[src/rtl/cc_rresp_serializer_if.sv]
// Request-FIFO head, memory R channel and INCT R channel of the read-response serializer.
// The slave modport is the serializer's view; the master modport is its environment's view.
interface cc_rresp_serializer_if #(
  parameter int unsigned BEAT_W  = 64,
  parameter int unsigned N_BEATS = 8
);
  localparam int unsigned LINE_W = BEAT_W * N_BEATS;

  logic              req_valid_i;
  logic              req_hit_i;
  logic [5:0]        req_offset_i;
  logic [LINE_W-1:0] req_line_i;
  logic              req_pop_o;

  logic [BEAT_W-1:0] mem_rdata_i;
  logic              mem_rlast_i;
  logic              mem_rvalid_i;
  logic              mem_rready_o;

  logic [BEAT_W-1:0] inct_rdata_o;
  logic              inct_rlast_o;
  logic              inct_rvalid_o;
  logic              inct_rready_i;

  logic              err_o;

  modport slave (
    input  req_valid_i, req_hit_i, req_offset_i, req_line_i,
    output req_pop_o,
    input  mem_rdata_i, mem_rlast_i, mem_rvalid_i,
    output mem_rready_o,
    output inct_rdata_o, inct_rlast_o, inct_rvalid_o,
    input  inct_rready_i,
    output err_o
  );

  modport master (
    output req_valid_i, req_hit_i, req_offset_i, req_line_i,
    input  req_pop_o,
    output mem_rdata_i, mem_rlast_i, mem_rvalid_i,
    input  mem_rready_o,
    input  inct_rdata_o, inct_rlast_o, inct_rvalid_o,
    output inct_rready_i,
    input  err_o
  );
endinterface

[src/rtl/cc_rresp_serializer.sv]
// Serializes a cache line (hit) or passes a memory WRAP burst (miss) onto INCT, critical word first.
// Optional macro CC_RRESP_LAST_CHECK_EN: miss bursts end on mem_rlast_i and rlast misplacement sets err_o.
module cc_rresp_serializer #(
  parameter int unsigned BEAT_W  = 64,
  parameter int unsigned N_BEATS = 8
) (
  input  logic                  clk,
  input  logic                  rst,
  cc_rresp_serializer_if.slave  bus
);

  localparam int unsigned LINE_W = BEAT_W * N_BEATS;
  localparam int unsigned IDX_W  = $clog2(N_BEATS);
  localparam logic [IDX_W-1:0] LAST_IDX = IDX_W'(N_BEATS - 1);

  localparam logic [1:0] ST_IDLE = 2'd0;
  localparam logic [1:0] ST_HIT  = 2'd1;
  localparam logic [1:0] ST_MISS = 2'd2;

  logic [1:0]        state_q, state_d;
  logic [IDX_W-1:0]  cnt_q, cnt_d;
  logic [IDX_W-1:0]  start_q, start_d;
  logic [LINE_W-1:0] line_q, line_d;
`ifdef CC_RRESP_LAST_CHECK_EN
  logic              err_q, err_d;
`endif

  logic              pop_c, mem_rready_c, rvalid_c, rlast_c;
  logic [BEAT_W-1:0] rdata_c;
  logic [IDX_W-1:0]  word_idx;
  logic              last_beat, mem_hs;

  // Index arithmetic wraps naturally in IDX_W bits (word N_BEATS-1 -> word 0).
  assign word_idx  = start_q + cnt_q;
  assign last_beat = (cnt_q == LAST_IDX);
  assign mem_hs    = bus.mem_rvalid_i & bus.inct_rready_i;

  always_comb begin
    state_d      = state_q;
    cnt_d        = cnt_q;
    start_d      = start_q;
    line_d       = line_q;
`ifdef CC_RRESP_LAST_CHECK_EN
    err_d        = err_q;
`endif
    pop_c        = 1'b0;
    mem_rready_c = 1'b0;
    rvalid_c     = 1'b0;
    rlast_c      = 1'b0;
    rdata_c      = '0;

    case (state_q)
      ST_IDLE: begin
        pop_c = bus.req_valid_i;
        if (bus.req_valid_i) begin
          line_d  = bus.req_line_i;
          start_d = IDX_W'(bus.req_offset_i[5:3]);
          cnt_d   = '0;
          state_d = bus.req_hit_i ? ST_HIT : ST_MISS;
        end
      end
      ST_HIT: begin
        rvalid_c = 1'b1;
        rdata_c  = line_q[BEAT_W*word_idx +: BEAT_W];
        rlast_c  = last_beat;
        if (bus.inct_rready_i) begin
          cnt_d = cnt_q + IDX_W'(1);
          if (last_beat) state_d = ST_IDLE;
        end
      end
      ST_MISS: begin
        rvalid_c     = bus.mem_rvalid_i;
        rdata_c      = bus.mem_rdata_i;
        mem_rready_c = bus.inct_rready_i;
`ifdef CC_RRESP_LAST_CHECK_EN
        rlast_c = bus.mem_rlast_i;
        if (mem_hs) begin
          cnt_d = cnt_q + IDX_W'(1);
          if (bus.mem_rlast_i != last_beat) err_d = 1'b1;
          if (bus.mem_rlast_i) state_d = ST_IDLE;
        end
`else
        rlast_c = last_beat;
        if (mem_hs) begin
          cnt_d = cnt_q + IDX_W'(1);
          if (last_beat) state_d = ST_IDLE;
        end
`endif
      end
      default: state_d = ST_IDLE;
    endcase

    // Reset silences every handshake output in the same cycle it is asserted.
    if (rst) begin
      pop_c        = 1'b0;
      mem_rready_c = 1'b0;
      rvalid_c     = 1'b0;
      rlast_c      = 1'b0;
      rdata_c      = '0;
    end
  end

  always_ff @(posedge clk) begin
    if (rst) begin
      state_q <= ST_IDLE;
      cnt_q   <= '0;
      start_q <= '0;
      line_q  <= '0;
`ifdef CC_RRESP_LAST_CHECK_EN
      err_q   <= 1'b0;
`endif
    end else begin
      state_q <= state_d;
      cnt_q   <= cnt_d;
      start_q <= start_d;
      line_q  <= line_d;
`ifdef CC_RRESP_LAST_CHECK_EN
      err_q   <= err_d;
`endif
    end
  end

  assign bus.req_pop_o     = pop_c;
  assign bus.mem_rready_o  = mem_rready_c;
  assign bus.inct_rvalid_o = rvalid_c;
  assign bus.inct_rlast_o  = rlast_c;
  assign bus.inct_rdata_o  = rdata_c;

`ifdef CC_RRESP_LAST_CHECK_EN
  assign bus.err_o = err_q;
  logic unused_c;
  assign unused_c = ^bus.req_offset_i[2:0];
`else
  assign bus.err_o = 1'b0;
  logic unused_c;
  assign unused_c = ^{bus.req_offset_i[2:0], bus.mem_rlast_i};
`endif

endmodule

[src/flat_wrapper.sv]
// flat-port wrapper written by rule: the top's interface ports become plain ports
module cc_rresp_serializer_flat 
#(
  parameter int unsigned BEAT_W  = 64,
  parameter int unsigned N_BEATS = 8
)
  (clk, rst, bus_req_valid_i, bus_req_hit_i, bus_req_offset_i, bus_req_line_i, bus_req_pop_o, bus_mem_rdata_i, bus_mem_rlast_i, bus_mem_rvalid_i, bus_mem_rready_o, bus_inct_rdata_o, bus_inct_rlast_o, bus_inct_rvalid_o, bus_inct_rready_i, bus_err_o);
  cc_rresp_serializer_if #(.BEAT_W(BEAT_W), .N_BEATS(N_BEATS)) bus_i ();
  input  logic clk;
  input  logic rst;
  input wire logic [$bits(bus_i.req_valid_i)-1:0] bus_req_valid_i;
  input wire logic [$bits(bus_i.req_hit_i)-1:0] bus_req_hit_i;
  input wire logic [$bits(bus_i.req_offset_i)-1:0] bus_req_offset_i;
  input wire logic [$bits(bus_i.req_line_i)-1:0] bus_req_line_i;
  output wire logic [$bits(bus_i.req_pop_o)-1:0] bus_req_pop_o;
  input wire logic [$bits(bus_i.mem_rdata_i)-1:0] bus_mem_rdata_i;
  input wire logic [$bits(bus_i.mem_rlast_i)-1:0] bus_mem_rlast_i;
  input wire logic [$bits(bus_i.mem_rvalid_i)-1:0] bus_mem_rvalid_i;
  output wire logic [$bits(bus_i.mem_rready_o)-1:0] bus_mem_rready_o;
  output wire logic [$bits(bus_i.inct_rdata_o)-1:0] bus_inct_rdata_o;
  output wire logic [$bits(bus_i.inct_rlast_o)-1:0] bus_inct_rlast_o;
  output wire logic [$bits(bus_i.inct_rvalid_o)-1:0] bus_inct_rvalid_o;
  input wire logic [$bits(bus_i.inct_rready_i)-1:0] bus_inct_rready_i;
  output wire logic [$bits(bus_i.err_o)-1:0] bus_err_o;
  assign bus_i.req_valid_i = bus_req_valid_i;
  assign bus_i.req_hit_i = bus_req_hit_i;
  assign bus_i.req_offset_i = bus_req_offset_i;
  assign bus_i.req_line_i = bus_req_line_i;
  assign bus_req_pop_o = bus_i.req_pop_o;
  assign bus_i.mem_rdata_i = bus_mem_rdata_i;
  assign bus_i.mem_rlast_i = bus_mem_rlast_i;
  assign bus_i.mem_rvalid_i = bus_mem_rvalid_i;
  assign bus_mem_rready_o = bus_i.mem_rready_o;
  assign bus_inct_rdata_o = bus_i.inct_rdata_o;
  assign bus_inct_rlast_o = bus_i.inct_rlast_o;
  assign bus_inct_rvalid_o = bus_i.inct_rvalid_o;
  assign bus_i.inct_rready_i = bus_inct_rready_i;
  assign bus_err_o = bus_i.err_o;
  cc_rresp_serializer #(.BEAT_W(BEAT_W), .N_BEATS(N_BEATS)) u_core (.clk(clk), .rst(rst), .bus(bus_i));
endmodule
[config.mk]
export PLATFORM = asap7
export DESIGN_NAME = cc_rresp_serializer_flat
export DESIGN_NICKNAME = d
export VERILOG_FILES = /design/src/rtl/cc_rresp_serializer_if.sv /design/src/rtl/cc_rresp_serializer.sv /design/src/flat_wrapper.sv
export SDC_FILE = /design/constraint.sdc
export NUM_CORES = 1
export LEC_CHECK = 0
export BUFFER_PORTS_ARGS = -buffer_cell BUFx4_ASAP7_75t_R
export CAP_MARGIN = 25
export CORE_MARGIN = 1.2
export CORE_UTILIZATION = 49
export CORNER = BC
export CTS_CLUSTER_SIZE = 20
export DETAILED_ROUTE_END_ITERATION = 10
export PLACE_DENSITY = 0.87
export RECOVER_POWER = 50
export SYNTH_ARGS = -nofsm -noshare
export SYNTH_HDL_FRONTEND = slang
export SYNTH_SLANG_ARGS = --single-unit
[constraint.sdc]
# times in ps, capacitances in fF
create_clock -name clk -period 240 [get_ports clk]
set_clock_uncertainty 15 [all_clocks]
set_input_delay 0 -clock clk [delete_from_list [all_inputs] [get_ports clk]]
set_output_delay 0 -clock clk [all_outputs]
set_load 0.5 [all_outputs]
==> results.md, run 1 <==
CTS:
- The clock latency on the worst-skew pair is a little under 80 ps.
- TritonCTS built the clock tree.
- The clock transition time at the flip-flop clock pins of the worst setup and hold paths is 21 ps.
- The cell sitting at the root of the clock tree is a BUFx8.
- The number of buffers added by the clock tree synthesis step is 30.
- CTS built an H-tree with a depth of 1.
- For this design, the sink count on the clock tree is 520.
- In this run the deepest clock path goes through 3 buffers.

Timing:
- Setup repair after global routing could not meet its margin everywhere.
- The maximum frequency from static timing analysis is ~2700 MHz.
- For the pin with the worst max-slew slack, the measured transition is 114 ps.
- The share of the clock period used by the worst path after layout is 156%.
- The final hold violation count is approximately 500.
- Measured against its own limit, the worst slew margin works out to 64.3%.
- The setup TNS is -13367 ps.
- The number of max-slew violations in the final report is 0.
- The final critical path time including I/O delays and setup is about 380 ps.
- The setup violation total in the final timing report is 413.
- The hold slack is -56.0 ps.
- Across all setup checks in the final design, the least slack found is -135 ps.

Critical path:
- The signal on the critical path passes through OR2x2 > FAx1 > XNOR2x1 > XNOR2x2 > BUFx6f > OA211x2 > OR3x1 > AO32x1 > BUFx4f.
- For this run, the slowest stage of the critical path takes roughly 40 ps.
- Among cell families on the critical path, the largest total delay comes from XOR/XNOR gates.
- On the critical path, the stage with the largest delay is an instance of DFFHQNx1.
- STA puts the critical path data arrival time at ~360 ps.
- STA classifies the critical path startpoint as a register.
- The setup path with the least slack is of type register to output port.
- The largest fanout on the critical path is 25.
- The critical path data required time is between 200 and 250 ps.
- The sort of element at the end of the critical path is an output port.
- The buffering stage count on the worst path with inverters included is 2.

Global route:
- The maximum number of pins on one net before global-route repair is 66.
- The first global-routing pass estimated 17100 um of wire.
- The layer flagged by global routing as most heavily used is M2.
- Global routing used between 30% and 40% of the available M2 tracks.
- In the global route stage, M3 resource usage came out at between 30% and 40%.
- In the global route stage, overall resource usage came out at around 16%.
- For this run, global-route usage on M4 was measured as approximately 5.1%.
- The number of global-route vias before repair is between 20000 and 30000.
- The final global-route overflow total is 0.

Floorplan:
- The number of rows created at floorplan is 96.
- roughly 660 I/O pins were placed.
- The x dimension of the die is about 29 um.
- For this configuration, the core starts out at a cell density of between 40% and 50%.
- The die covers approximately 810 um^2.
- The die boundary height is approximately 29 um.
- The placeable core area is slightly below 700 um^2.

Placed design:
- The wire-length estimate of the detail-placed layout is 7240 um.
- The placed instances occupy a cell area of 405 um^2.
- At the end of routability-driven placement, the weighted congestion stood at approximately 0.62.
- The count of input and output buffers is approximately 650.

Route:
- The routed via count divided by cell count is approximately 7.9.
- For this block, the routed nets add up to between 15000 and 20000 um of wire.
- The number of nets with antenna violations after detailed routing is 0.
- In the routed design, unresolved DRC markers number 0.
- The average wire per standard cell is approximately 3.2 um.
- The wire length on M4 is 2610 um.
- The number of DRC markers after the initial detailed-route iteration is between 1000 and 1500.
- The first detailed-routing pass took 6 iterations.
- In the final routing, the length of wire on M2 measures 3760 um.
- The M3 wirelength from detailed routing is about 7700 um.
- For this block, the via count after detailed routing is approximately 39000.

Layout:
- At the end of the flow, the number of nets in the layout was ~5200.
- Compared with the post-synthesis result, the final layout area differs by 58.4%.
- The top cell types in the final layout, fill and taps aside, are 1502 x BUFx2, 596 x BUFx4, 518 x DFFHQNx1.
- 0 antenna diodes ended up in the layout.
- The count of fill cells added during filler insertion is roughly 1800.
- Of the cells placed in the final design, the portion with a size suffix greater than 1 is a little under three fifths.
- The most common cell after layout, fill and taps aside is BUFx2.
- The flip-flop and latch area is roughly 150 um^2.
- The final design area excluding fillers is 531 um^2.
- In the final layout, the multi-input gates occupy between 100 and 150 um^2.

Outcome:
- The final reports fail on hold timing, setup timing.
- The flow ran to the end, but the final reports show violations.

Synth:
- The number of warnings issued by yosys is 1.
- Summing every instance area after synthesis gives between 300 and 400 um^2.
- After synthesis, flip-flops and latches occupy between 40 and 50% of the total area.
- A synthesized cell averages between 0.1 and 0.15 um^2.
- After synthesis the netlist holds a flip-flop and latch count of 520.
- Counting distinct cell types in the post-synthesis netlist gives 27.
- After technology mapping, the gate count stands at ~2500.
- When the netlist entered floorplanning its net count stood at 3120.

Pwr:
- The peak supply drop is between 10 and 15 mV.
- The static leakage power is roughly 330 nW.
- The power density relative to cell area is between 15000 and 20000 mW/mm^2.

Flow run:
- The max-cap check violation count is 0.

Worst hold path:
- The min-delay analysis places its worst path in the category input port to register.
==> worst min-delay path: stages <==
cell	delay [ps]
BUFx2	10
BUFx4	17
BUFx2	12
AO22x1	15
==> where the power goes <==
group          leakage, nW  switching (mW)  internal, mW
Clock                 9.88            1.22          1.15
Sequential            84.5           0.170          3.64
Combinational          237            1.29          1.59
Total                  332            2.68          6.37
==> path summary, 6_finish.rpt <==
check             cells after the start  slack [ps]                 from                    to
setup / recovery                      9        -135    u_core.start_q[0]  bus_inct_rdata_o[35]
setup reg to reg                      8         -31    u_core.state_q[0]    u_core.line_q[207]
hold / removal                        4         -56  bus_req_line_i[439]    u_core.line_q[439]
hold reg to reg                       2          29   u_core.line_q[107]    u_core.line_q[107]
==> kinds of logic (layout without fill, tap and decap cells) <==
logic type / count (synthesis) / in the layout / synth area share [%]
AND/OR/NAND/NOR: 416 / 418 / 10.9
buffers and inverters: 739 / 2830 / 11.7
XOR/XNOR: 4 / 5 / 0.200
AO/OA/AOI/OAI: 849 / 849 / 31.8
adder cells (fa/ha/maj): 1 / 1 / 0.0609
flip-flops: 520 / 520 / 45.3
other: 1 / 1 / 0.0131
==> routing by layer <==
metal  up-vias  share of wire [%]
M6           0               0.11
M1       12900                  -
M2       19000                 24
M4        1208                 17
M3        5392                 49
M5          22                9.4
M7           -                  0
==> final cells by class <==
| class | instances | area share (%) |
|---|---|---|
| clock buffer | 35 | 1.80 |
| clock inverter | 3 | 0.157 |
| tap | 241 | 1.32 |
| multi-input combinational | 1273 | 27.3 |
| tie | 1 | 0.00824 |
| sequential | 520 | 28.6 |
| inverter | 512 | 4.23 |
| timing repair buffer | 2280 | 36.6 |
==> state kept, by name (all words and copies together) (netlist names) <==
| signal | cells |
|---|---|
| u_core.state_q | 2 |
| u_core.start_q | 3 |
| u_core.cnt_q | 3 |
| u_core.line_q | 512 |
==> metrics by stage <==
stage / utilization [%] / hold WS [ps] / instances / total power, mW / setup slack (ps)
finish: 78.5 / -56.0 / 4865 / 9.05 / -135
floorplan: - / -19.7 / 2530 / 5.31 / -12.7
CTS: 69.3 / -78.2 / 4036 / 8.43 / -132
detailed placement: 59.9 / 4.44 / 3309 / 5.93 / -50.2
global route: 78.5 / -58.4 / 4865 / 9.14 / -145
global placement: 59.9 / 4.00 / 3309 / 5.91 / -50.0
==> synth_stat cells <==
cell	instances	area, um^2
AOI211x1	2	0.350
NOR2x1	2	0.175
OA21x2	5	0.510
FAx1	1	0.204
BUFx4f	1	0.117
AND2x2	4	0.350
XNOR2x1	2	0.350
DFFHQNx1	520	152
OR3x1	129	11.3
BUFx2	201	14.7
OR2x2	1	0.0875
XNOR2x2	1	0.160
XOR2x2	1	0.160
NAND3x1	2	0.321
AND4x1	2	0.204
AOI21x1	1	0.117
OA211x2	268	31.3
AND3x1	5	0.437
INVx1	512	22.4
NAND2x1	271	23.7
AO22x1	504	66.1
TIELOx1	1	0.0437
BUFx3	25	2.19
OA31x2	1	0.219
AO32x1	65	7.58
OAI21x1	1	0.117
AO21x1	2	0.175
==> timing repair <==
item | in CTS | in global routing
hold buffers | 674 | 814
setup buffers | 9 | 10
cloned | 8 | 7
resized for setup | 97 | 59
endpoints found under the hold margin | 520 | 520
setup endpoints to repair | 66 | 431
pin swaps | 27 | 30
No activity file was read; power rests on OpenSTA's default activity.
==> inputs of run 2 (changes only) <==
--- a/config.mk
+++ b/config.mk
@@ -5,15 +5,16 @@
 export SDC_FILE = /design/constraint.sdc
 export NUM_CORES = 1
 export LEC_CHECK = 0
-export BUFFER_PORTS_ARGS = -buffer_cell BUFx4_ASAP7_75t_R
 export CAP_MARGIN = 25
 export CORE_MARGIN = 1.2
-export CORE_UTILIZATION = 49
+export CORE_UTILIZATION = 50
 export CORNER = BC
 export CTS_CLUSTER_SIZE = 20
 export DETAILED_ROUTE_END_ITERATION = 10
-export PLACE_DENSITY = 0.87
+export DONT_BUFFER_PORTS = 1
+export PLACE_DENSITY = 0.79
 export RECOVER_POWER = 50
+export SETUP_SLACK_MARGIN = 5.0
 export SYNTH_ARGS = -nofsm -noshare
 export SYNTH_HDL_FRONTEND = slang
 export SYNTH_SLANG_ARGS = --single-unit
==> results.md, run 2 (same netlist as run 1, synthesis figures left out) <==
CTS:
- The number of buffers added by the clock tree synthesis step is 30 (unchanged).
- The master cell of the clock root buffer is BUFx8.
- The number of clock sinks is 520 (unchanged).
- The clock latency on the worst-skew pair is 80 ps (+2 ps).
- The clock transition time at the flip-flop clock pins of the worst setup and hold paths is 13 ps (-8 ps).
- The maximum buffer depth of the clock tree was 3 (unchanged).
- The count of H-tree levels built during CTS is 1 (unchanged).
- TritonCTS built the clock tree.

Floorplan:
- The placeable core area is 662 um^2 (-2.1%).
- The x dimension of the die is 28.3 um (-0.92%).
- The die boundary height was 28.3 um (-0.92%).
- The number of rows created at floorplan is 95 (-1.0%).
- The top-level I/O count is 658 (unchanged).
- The total die area is 800 um^2 (-1.8%).
- The starting density of the core was 50.6% (+1.0 points).

Pwr:
- The power density relative to cell area was 19100 mW/mm^2 (+12%).
- The internal power summed over all cells was 5.96 mW (-6.5%).
- The combinational share of power is 26.9% (-4.9 points).
- The peak supply drop is 8.90 mV (-29%).
- The part of the power in registers is 45.4% (+3.3 points).
- The clock share of power is 27.7% (+1.6 points).
- The net switching power came to 2.40 mW (-11%).
- The switching part of the total power was 28.7% (-0.93 points).
- The static leakage power is 261 nW (-21%).

Global route:
- The overall fraction of global-route tracks in use is 13.7% (-2.6 points).
- The wire length of the first global-routing pass is 14100 um (-18%).
- The final global-route overflow total is 0 (unchanged).
- The maximum number of pins on one net before global-route repair came to 84 (+27%).
- The number of global-route vias before repair is 24500 (-18%).

Timing:
- The slew at the pin closest to its max-slew limit is 156 ps (+42.3 ps).
- The worst-case headroom to the max-slew limit is 51.1% (-13 points).
- The number of max-slew violations in the final report is 0 (unchanged).
- Setup repair after global routing could not meet its margin everywhere.
- The post-layout worst setup margin is -112 ps (+23.0 ps).
- The setup violation total in the final timing report is 294 (-29%).
- The share of the clock period used by the worst path after layout is 147% (-9.6 points).
- The final hold violation count is 563 (+14%).
- The maximum frequency from static timing analysis is 2840 MHz (+6.5%).
- The hold slack is -81.2 ps (-25.3 ps).
- The final critical path time including I/O delays and setup is 352 ps (-23.0 ps).

Route:
- The routed via count divided by cell count is 8.23 (+3.8%).
- The number of nets with antenna violations after detailed routing is 0 (unchanged).
- The average wire per standard cell is 3.06 um (-4.2%).
- The detailed-route DRC error count is 0 (unchanged).
- The routed wire length is 11900 um (-24%).
- The vias after detailed routing is 31900 (-17%).
- The first-pass detailed-route iteration total was 6 (unchanged).
- The number of DRC markers after the initial detailed-route iteration is 1037 (-12%).

Layout:
- The final standard cell count with taps included and fillers excluded is 3878 (-20%).
- The final-stage net count was 4228 (-19%).
- The number of antenna repair diodes is 0 (unchanged).
- The share of cells above drive strength 1 was 44.6% (-12 points).
- The growth of design area from synthesis to finish is 30.4%.
- The most common cell after layout, fill and taps aside is BUFx2.
- The flip-flop count of the largest register after layout was 512 (unchanged).
- Ranked by flip-flop count, first place goes to u_core.line_q.
- The largest registers in the layout are u_core.line_q (512), u_core.cnt_q (3), u_core.start_q (3).
- In the layout the commonest cells are 1197 x BUFx2, 520 x DFFHQNx1, 510 x INVx1.

Flow run:
- The max-cap check violation count was 0 (unchanged).

Placed design:
- The instance count after placement with tap cells included is 2636 (-20%).
- The count of input and output buffers was 0 (-100%).
- The HPWL reported at the end of detailed placement is 6590 um (-8.9%).
- The final weighted congestion in routability-driven placement is 0.610 (-2.2%).

Critical path:
- The sort of element at the end of the critical path is an output port.
- The worst setup path is launched from a register.
- The largest fanout on the critical path is 12 (-52%).
- The setup path with the least slack is of type register to output port.
- The worst endpoint data arrival time was 337 ps (-23 ps).
- The critical path data required time is 225 ps (about the same).

Outcome:
- The checks that failed: hold timing, setup timing.
- The flow ran to the end, but the final reports show violations.

Worst hold path:
- The class of the tightest hold or removal check is input port to register.
==> run 2: cell count changes in the layout (fill, tap and decap cells not counted), sizes merged <==
| cell | delta |
|---|---|
| BUF | -979 |
| AND2 | -2 |
| CKINVDC | -1 |
| INV | -1 |
| XNOR2 | -1 |
==> run 2: final timing paths <==
path	startpoint	slack [ps]	depth (start not counted)	endpoint
setup / recovery	u_core.start_q[0]	-112	9	bus_inct_rdata_o[41]
hold / removal	bus_req_line_i[74]	-81	2	u_core.line_q[74]
setup reg to reg	u_core.state_q[1]	-30	5	u_core.line_q[207]
hold reg to reg	u_core.line_q[342]	29	2	u_core.line_q[342]
==> run 2: power by group through the flow <==
stage / Sequential [mW] / Clock [mW] / Combinational (mW)
after floorplan: 3.86 / 0 / 1.45
after global placement: 3.88 / 0 / 1.63
after detailed placement: 3.88 / 0 / 1.64
after CTS: 3.78 / 2.30 / 1.90
after global routing: 3.80 / 2.38 / 2.30
final: 3.79 / 2.31 / 2.25
==> run 2: area by class of cell <==
| cell class | count | area [um^2] |
|---|---|---|
| multi-input cells | 1270 | 144 |
| clock buffers | 33 | 9.70 |
| fillers | 2196 | 225 |
| tie cells | 1 | 0.0437 |
| flip-flops and latches | 520 | 152 |
| inverters | 512 | 22.4 |
| clock inverters | 1 | 0.408 |
| repair buffers | 1303 | 101 |
| well taps | 238 | 6.94 |
==> run 2: worst max-delay path, stage by stage, from the launching register on <==
cell and delay (ps):
DFFHQNx1 38, OR2x2 20, FAx1 21, XNOR2x1 22, XOR2x2 29, BUFx12f 18, BUFx12f 20, OA211x2 26
OR3x1 25, AO32x1 26
==> run 2: stage by stage <==
stage          total power [mW]  util (%)  setup WS [ps]  TNS (ps)  cell area, um^2
3_5_place_dp               5.52      50.8          -34.9     -1776              336
4_1_cts                    7.98      58.8           -114     -7113              389
2_1_floorplan              5.31         -          -12.7      -774              335
6_report                   8.35      66.0           -112     -8929              437
3_3_place_gp               5.50      50.8          -34.5     -1796              336
5_1_grt                    8.48      66.0           -126    -10171              437
==> run 2: routing by layer <==
layer  global-route usage, %  up-vias  wire, um
M7                         0        -         0
M6                         0        0        10
M5                      5.21        8       899
M4                      5.38      800      1940
M3                      26.4     4035      5710
M2                      30.5    16100      3290
M1                         -    11000         -
==> run 2: timing repair <==
| item | CTS | global route |
|---|---|---|
| setup buffers | 13 | 1 |
| cloned | 6 | 2 |
| endpoints found under the setup margin | 66 | 65 |
| resized for setup | 39 | 6 |
| hold buffers | 539 | 648 |
| pin swaps | 55 | 26 |
| hold endpoints to repair | 583 | 565 |
==> inputs of run 3 (changes only) <==
--- a/config.mk
+++ b/config.mk
@@ -7,12 +7,12 @@
 export LEC_CHECK = 0
 export CAP_MARGIN = 25
 export CORE_MARGIN = 1.2
-export CORE_UTILIZATION = 50
+export CORE_UTILIZATION = 45
 export CORNER = BC
 export CTS_CLUSTER_SIZE = 20
 export DETAILED_ROUTE_END_ITERATION = 10
 export DONT_BUFFER_PORTS = 1
-export PLACE_DENSITY = 0.79
+export PLACE_DENSITY = 0.73
 export RECOVER_POWER = 50
 export SETUP_SLACK_MARGIN = 5.0
 export SYNTH_ARGS = -nofsm -noshare
==> results.md, run 3 (same netlist as run 1, synthesis figures left out) <==
Outcome:
- The run finished, with violations left.
- The checks that failed: hold timing, setup timing.

Layout:
- The final-stage net count is 4261 (+0.78%).
- The flip-flop count of the largest register after layout is 512 (unchanged).
- The library cells used most frequently in the layout, excluding fill and tap cells, are 1213 x BUFx2, 520 x DFFHQNx1, 510 x INVx1.
- The share of cells above drive strength 1 is 45.0% (+0.44 points).
- The final design utilization is 60.0% (-6.0 points).
- u_core.line_q holds more flip-flops than any other register.
- The largest registers in the layout are u_core.line_q (512), u_core.cnt_q (3), u_core.start_q (3).
- The count of fill cells added during filler insertion is 2753 (+25%).
- The number of antenna repair diodes was 0 (unchanged).
- The growth of design area from synthesis to finish is 31.6%.
- Leaving out fill and tap cells, the most frequent cell in the layout is BUFx2.

CTS:
- The count of H-tree levels built during CTS is 1 (unchanged).
- The maximum buffer depth of the clock tree is 3 (unchanged).
- The master cell of the clock root buffer is BUFx8.
- The number of buffers added by the clock tree synthesis step is 30 (unchanged).
- The CTS tree is done.
- The clock transition time at the flip-flop clock pins of the worst setup and hold paths is 17 ps (+3 ps).
- The clock latency on the worst-skew pair is 79 ps (about the same).
- The number of clock sinks is 520 (unchanged).

Critical path:
- The worst endpoint data arrival time is 338 ps (about the same).
- The critical path is of the register to output port type.
- The largest fanout on the critical path is 39 (+27).
- The kind of start point of the critical path is a register.
- STA classifies the critical path endpoint as an output port.
- The critical path data required time is 225 ps (about the same).

Timing:
- The setup violation total in the final timing report is 356 (+21%).
- Setup repair after global routing could not meet its margin everywhere.
- The post-layout worst setup margin is -113 ps (-0.375 ps).
- The hold slack is -83.1 ps (-1.88 ps).
- The worst-case headroom to the max-slew limit is 68.8% (+18 points).
- The final critical path time including I/O delays and setup is 353 ps (+0.375 ps).
- The slew at the pin closest to its max-slew limit is 99.9 ps (-56.5 ps).
- The final hold violation count was 568 (+0.89%).
- The number of max-slew violations in the final report is 0 (unchanged).
- The share of the clock period used by the worst path after layout is 147% (+0.16 points).
- The maximum frequency from static timing analysis is 2840 MHz (-0.11%).

Floorplan:
- The top-level I/O count is 658 (unchanged).
- The placeable core area is 735 um^2 (+11%).
- The number of rows created at floorplan came to 100 (+5.3%).
- The total die area is 881 um^2 (+10%).
- The starting density of the core is 45.6% (-5.0 points).
- The die boundary height is 29.7 um (+5.0%).
- The x dimension of the die is 29.7 um (+5.0%).

Placed design:
- The placement-stage worst setup slack is -40.5 ps (-5.67 ps).
- The final weighted congestion in routability-driven placement is 0.615 (+0.79%).
- The count of input and output buffers came to 0 (unchanged).
- The HPWL reported at the end of detailed placement is 6720 um (+1.9%).

Worst hold path:
- The path class of the tightest hold or removal check is input port to register.

Global route:
- The final global-route overflow total is 0 (unchanged).
- The maximum number of pins on one net before global-route repair is 84 (unchanged).
- The wire length of the first global-routing pass is 14200 um (+0.98%).
- The overall fraction of global-route tracks in use is 12.4% (-1.3 points).
- The number of global-route vias before repair is 24500 (-0.27%).

Route:
- The routed wire length is 11600 um (-2.4%).
- The number of DRC markers after the initial detailed-route iteration is 973 (-6.2%).
- The first-pass detailed-route iteration total was 5 (-1).
- The detailed-route DRC error count is 0 (unchanged).
- The vias after detailed routing came to 31300 (-1.8%).
- The number of nets with antenna violations after detailed routing was 0 (unchanged).
- The average wire per standard cell was 2.95 um (-3.6%).
- The routed via count divided by cell count came to 7.99 (-3.0%).

Pwr:
- The power density relative to cell area is 19000 mW/mm^2 (-0.77%).
- The peak supply drop was 15.9 mV (+79%).
- The static leakage power is 264 nW (+1.5%).

Flow run:
- The max-cap check violation count was 0 (unchanged).
## run 3: changes by cell type in the layout (fill, tap and decap cells not counted), moves of 2 or more
| cell | previous run | this run |
|---|---|---|
| BUFx2 | 1197 | 1213 |
| BUFx4f | 2 | 5 |
| BUFx6f | 48 | 54 |
| BUFx16f | 28 | 30 |
| BUFx3 | 46 | 52 |
| AND2x2 | 4 | 2 |
| AND2x4 | 0 | 2 |
## run 3: report_power, final
part | internal [mW] | total, mW | leakage, nW | switching [mW]
Clock | 1.16 | 2.32 | 9.91 | 1.16
Sequential | 3.64 | 3.79 | 84.4 | 0.148
Combinational | 1.18 | 2.26 | 170 | 1.08
## run 3: worst max-delay path: stages, from the launching register on
cell      delay [ps]
DFFHQNx1          39
BUFx2             15
BUFx3             13
XNOR2x2           28
BUFx6f            16
BUFx6f            29
OA211x2           38
OR3x1             22
AO32x1            26
## run 3: final cells by class
| class | instances | area [um^2] | share of cell area (%) |
|---|---|---|---|
| inverters | 512 | 22.4 | 5.09 |
| well taps | 251 | 7.32 | 1.66 |
| repair buffers | 1335 | 105 | 23.8 |
| flip-flops and latches | 520 | 152 | 34.4 |
| clock inverters | 1 | 0.408 | 0.0926 |
| multi-input cells | 1271 | 144 | 32.7 |
| clock buffers | 33 | 9.65 | 2.19 |
| tie cells | 1 | 0.0437 | 0.00992 |
## run 3: final timing paths
check / from / slack [ps] / cells past startpoint / endpoint
max: u_core.cnt_q[0] / -113 / 8 / bus_inct_rdata_o[37]
min reg2reg: u_core.line_q[246] / 29 / 2 / u_core.line_q[246]
min: bus_req_line_i[500] / -83 / 2 / u_core.line_q[500]
max reg2reg: u_core.state_q[1] / -17 / 6 / u_core.line_q[159]
## run 3: through the flow
step | power (mW) | instances | TNS (ps) | area, um^2
2_1_floorplan | 5.31 | 2530 | -774 | 335
4_1_cts | 8.00 | 3250 | -6993 | 390
3_3_place_gp | 5.52 | 2654 | -1927 | 337
3_5_place_dp | 5.53 | 2654 | -1917 | 337
5_1_grt | 8.52 | 3924 | -10150 | 441
6_report | 8.37 | 3924 | -8200 | 441
## run 3: routing by layer
layer,GRT usage [%],up-vias,routed length (um)
M7,0,-,11
M6,0.0548,14,6
M5,5.24,17,919
M4,4.82,699,1800
M3,23.4,3521,5460
M2,27.8,16100,3370
M1,-,11000,-
## run 3: timing repair
| item | CTS | global route |
|---|---|---|
| pin swaps | 45 | 46 |
| setup endpoints to repair | 66 | 109 |
| hold endpoints to repair | 584 | 564 |
| setup buffers | 12 | 11 |
| cloned | 8 | 8 |
| gates resized for setup | 39 | 32 |
| hold buffers | 542 | 655 |
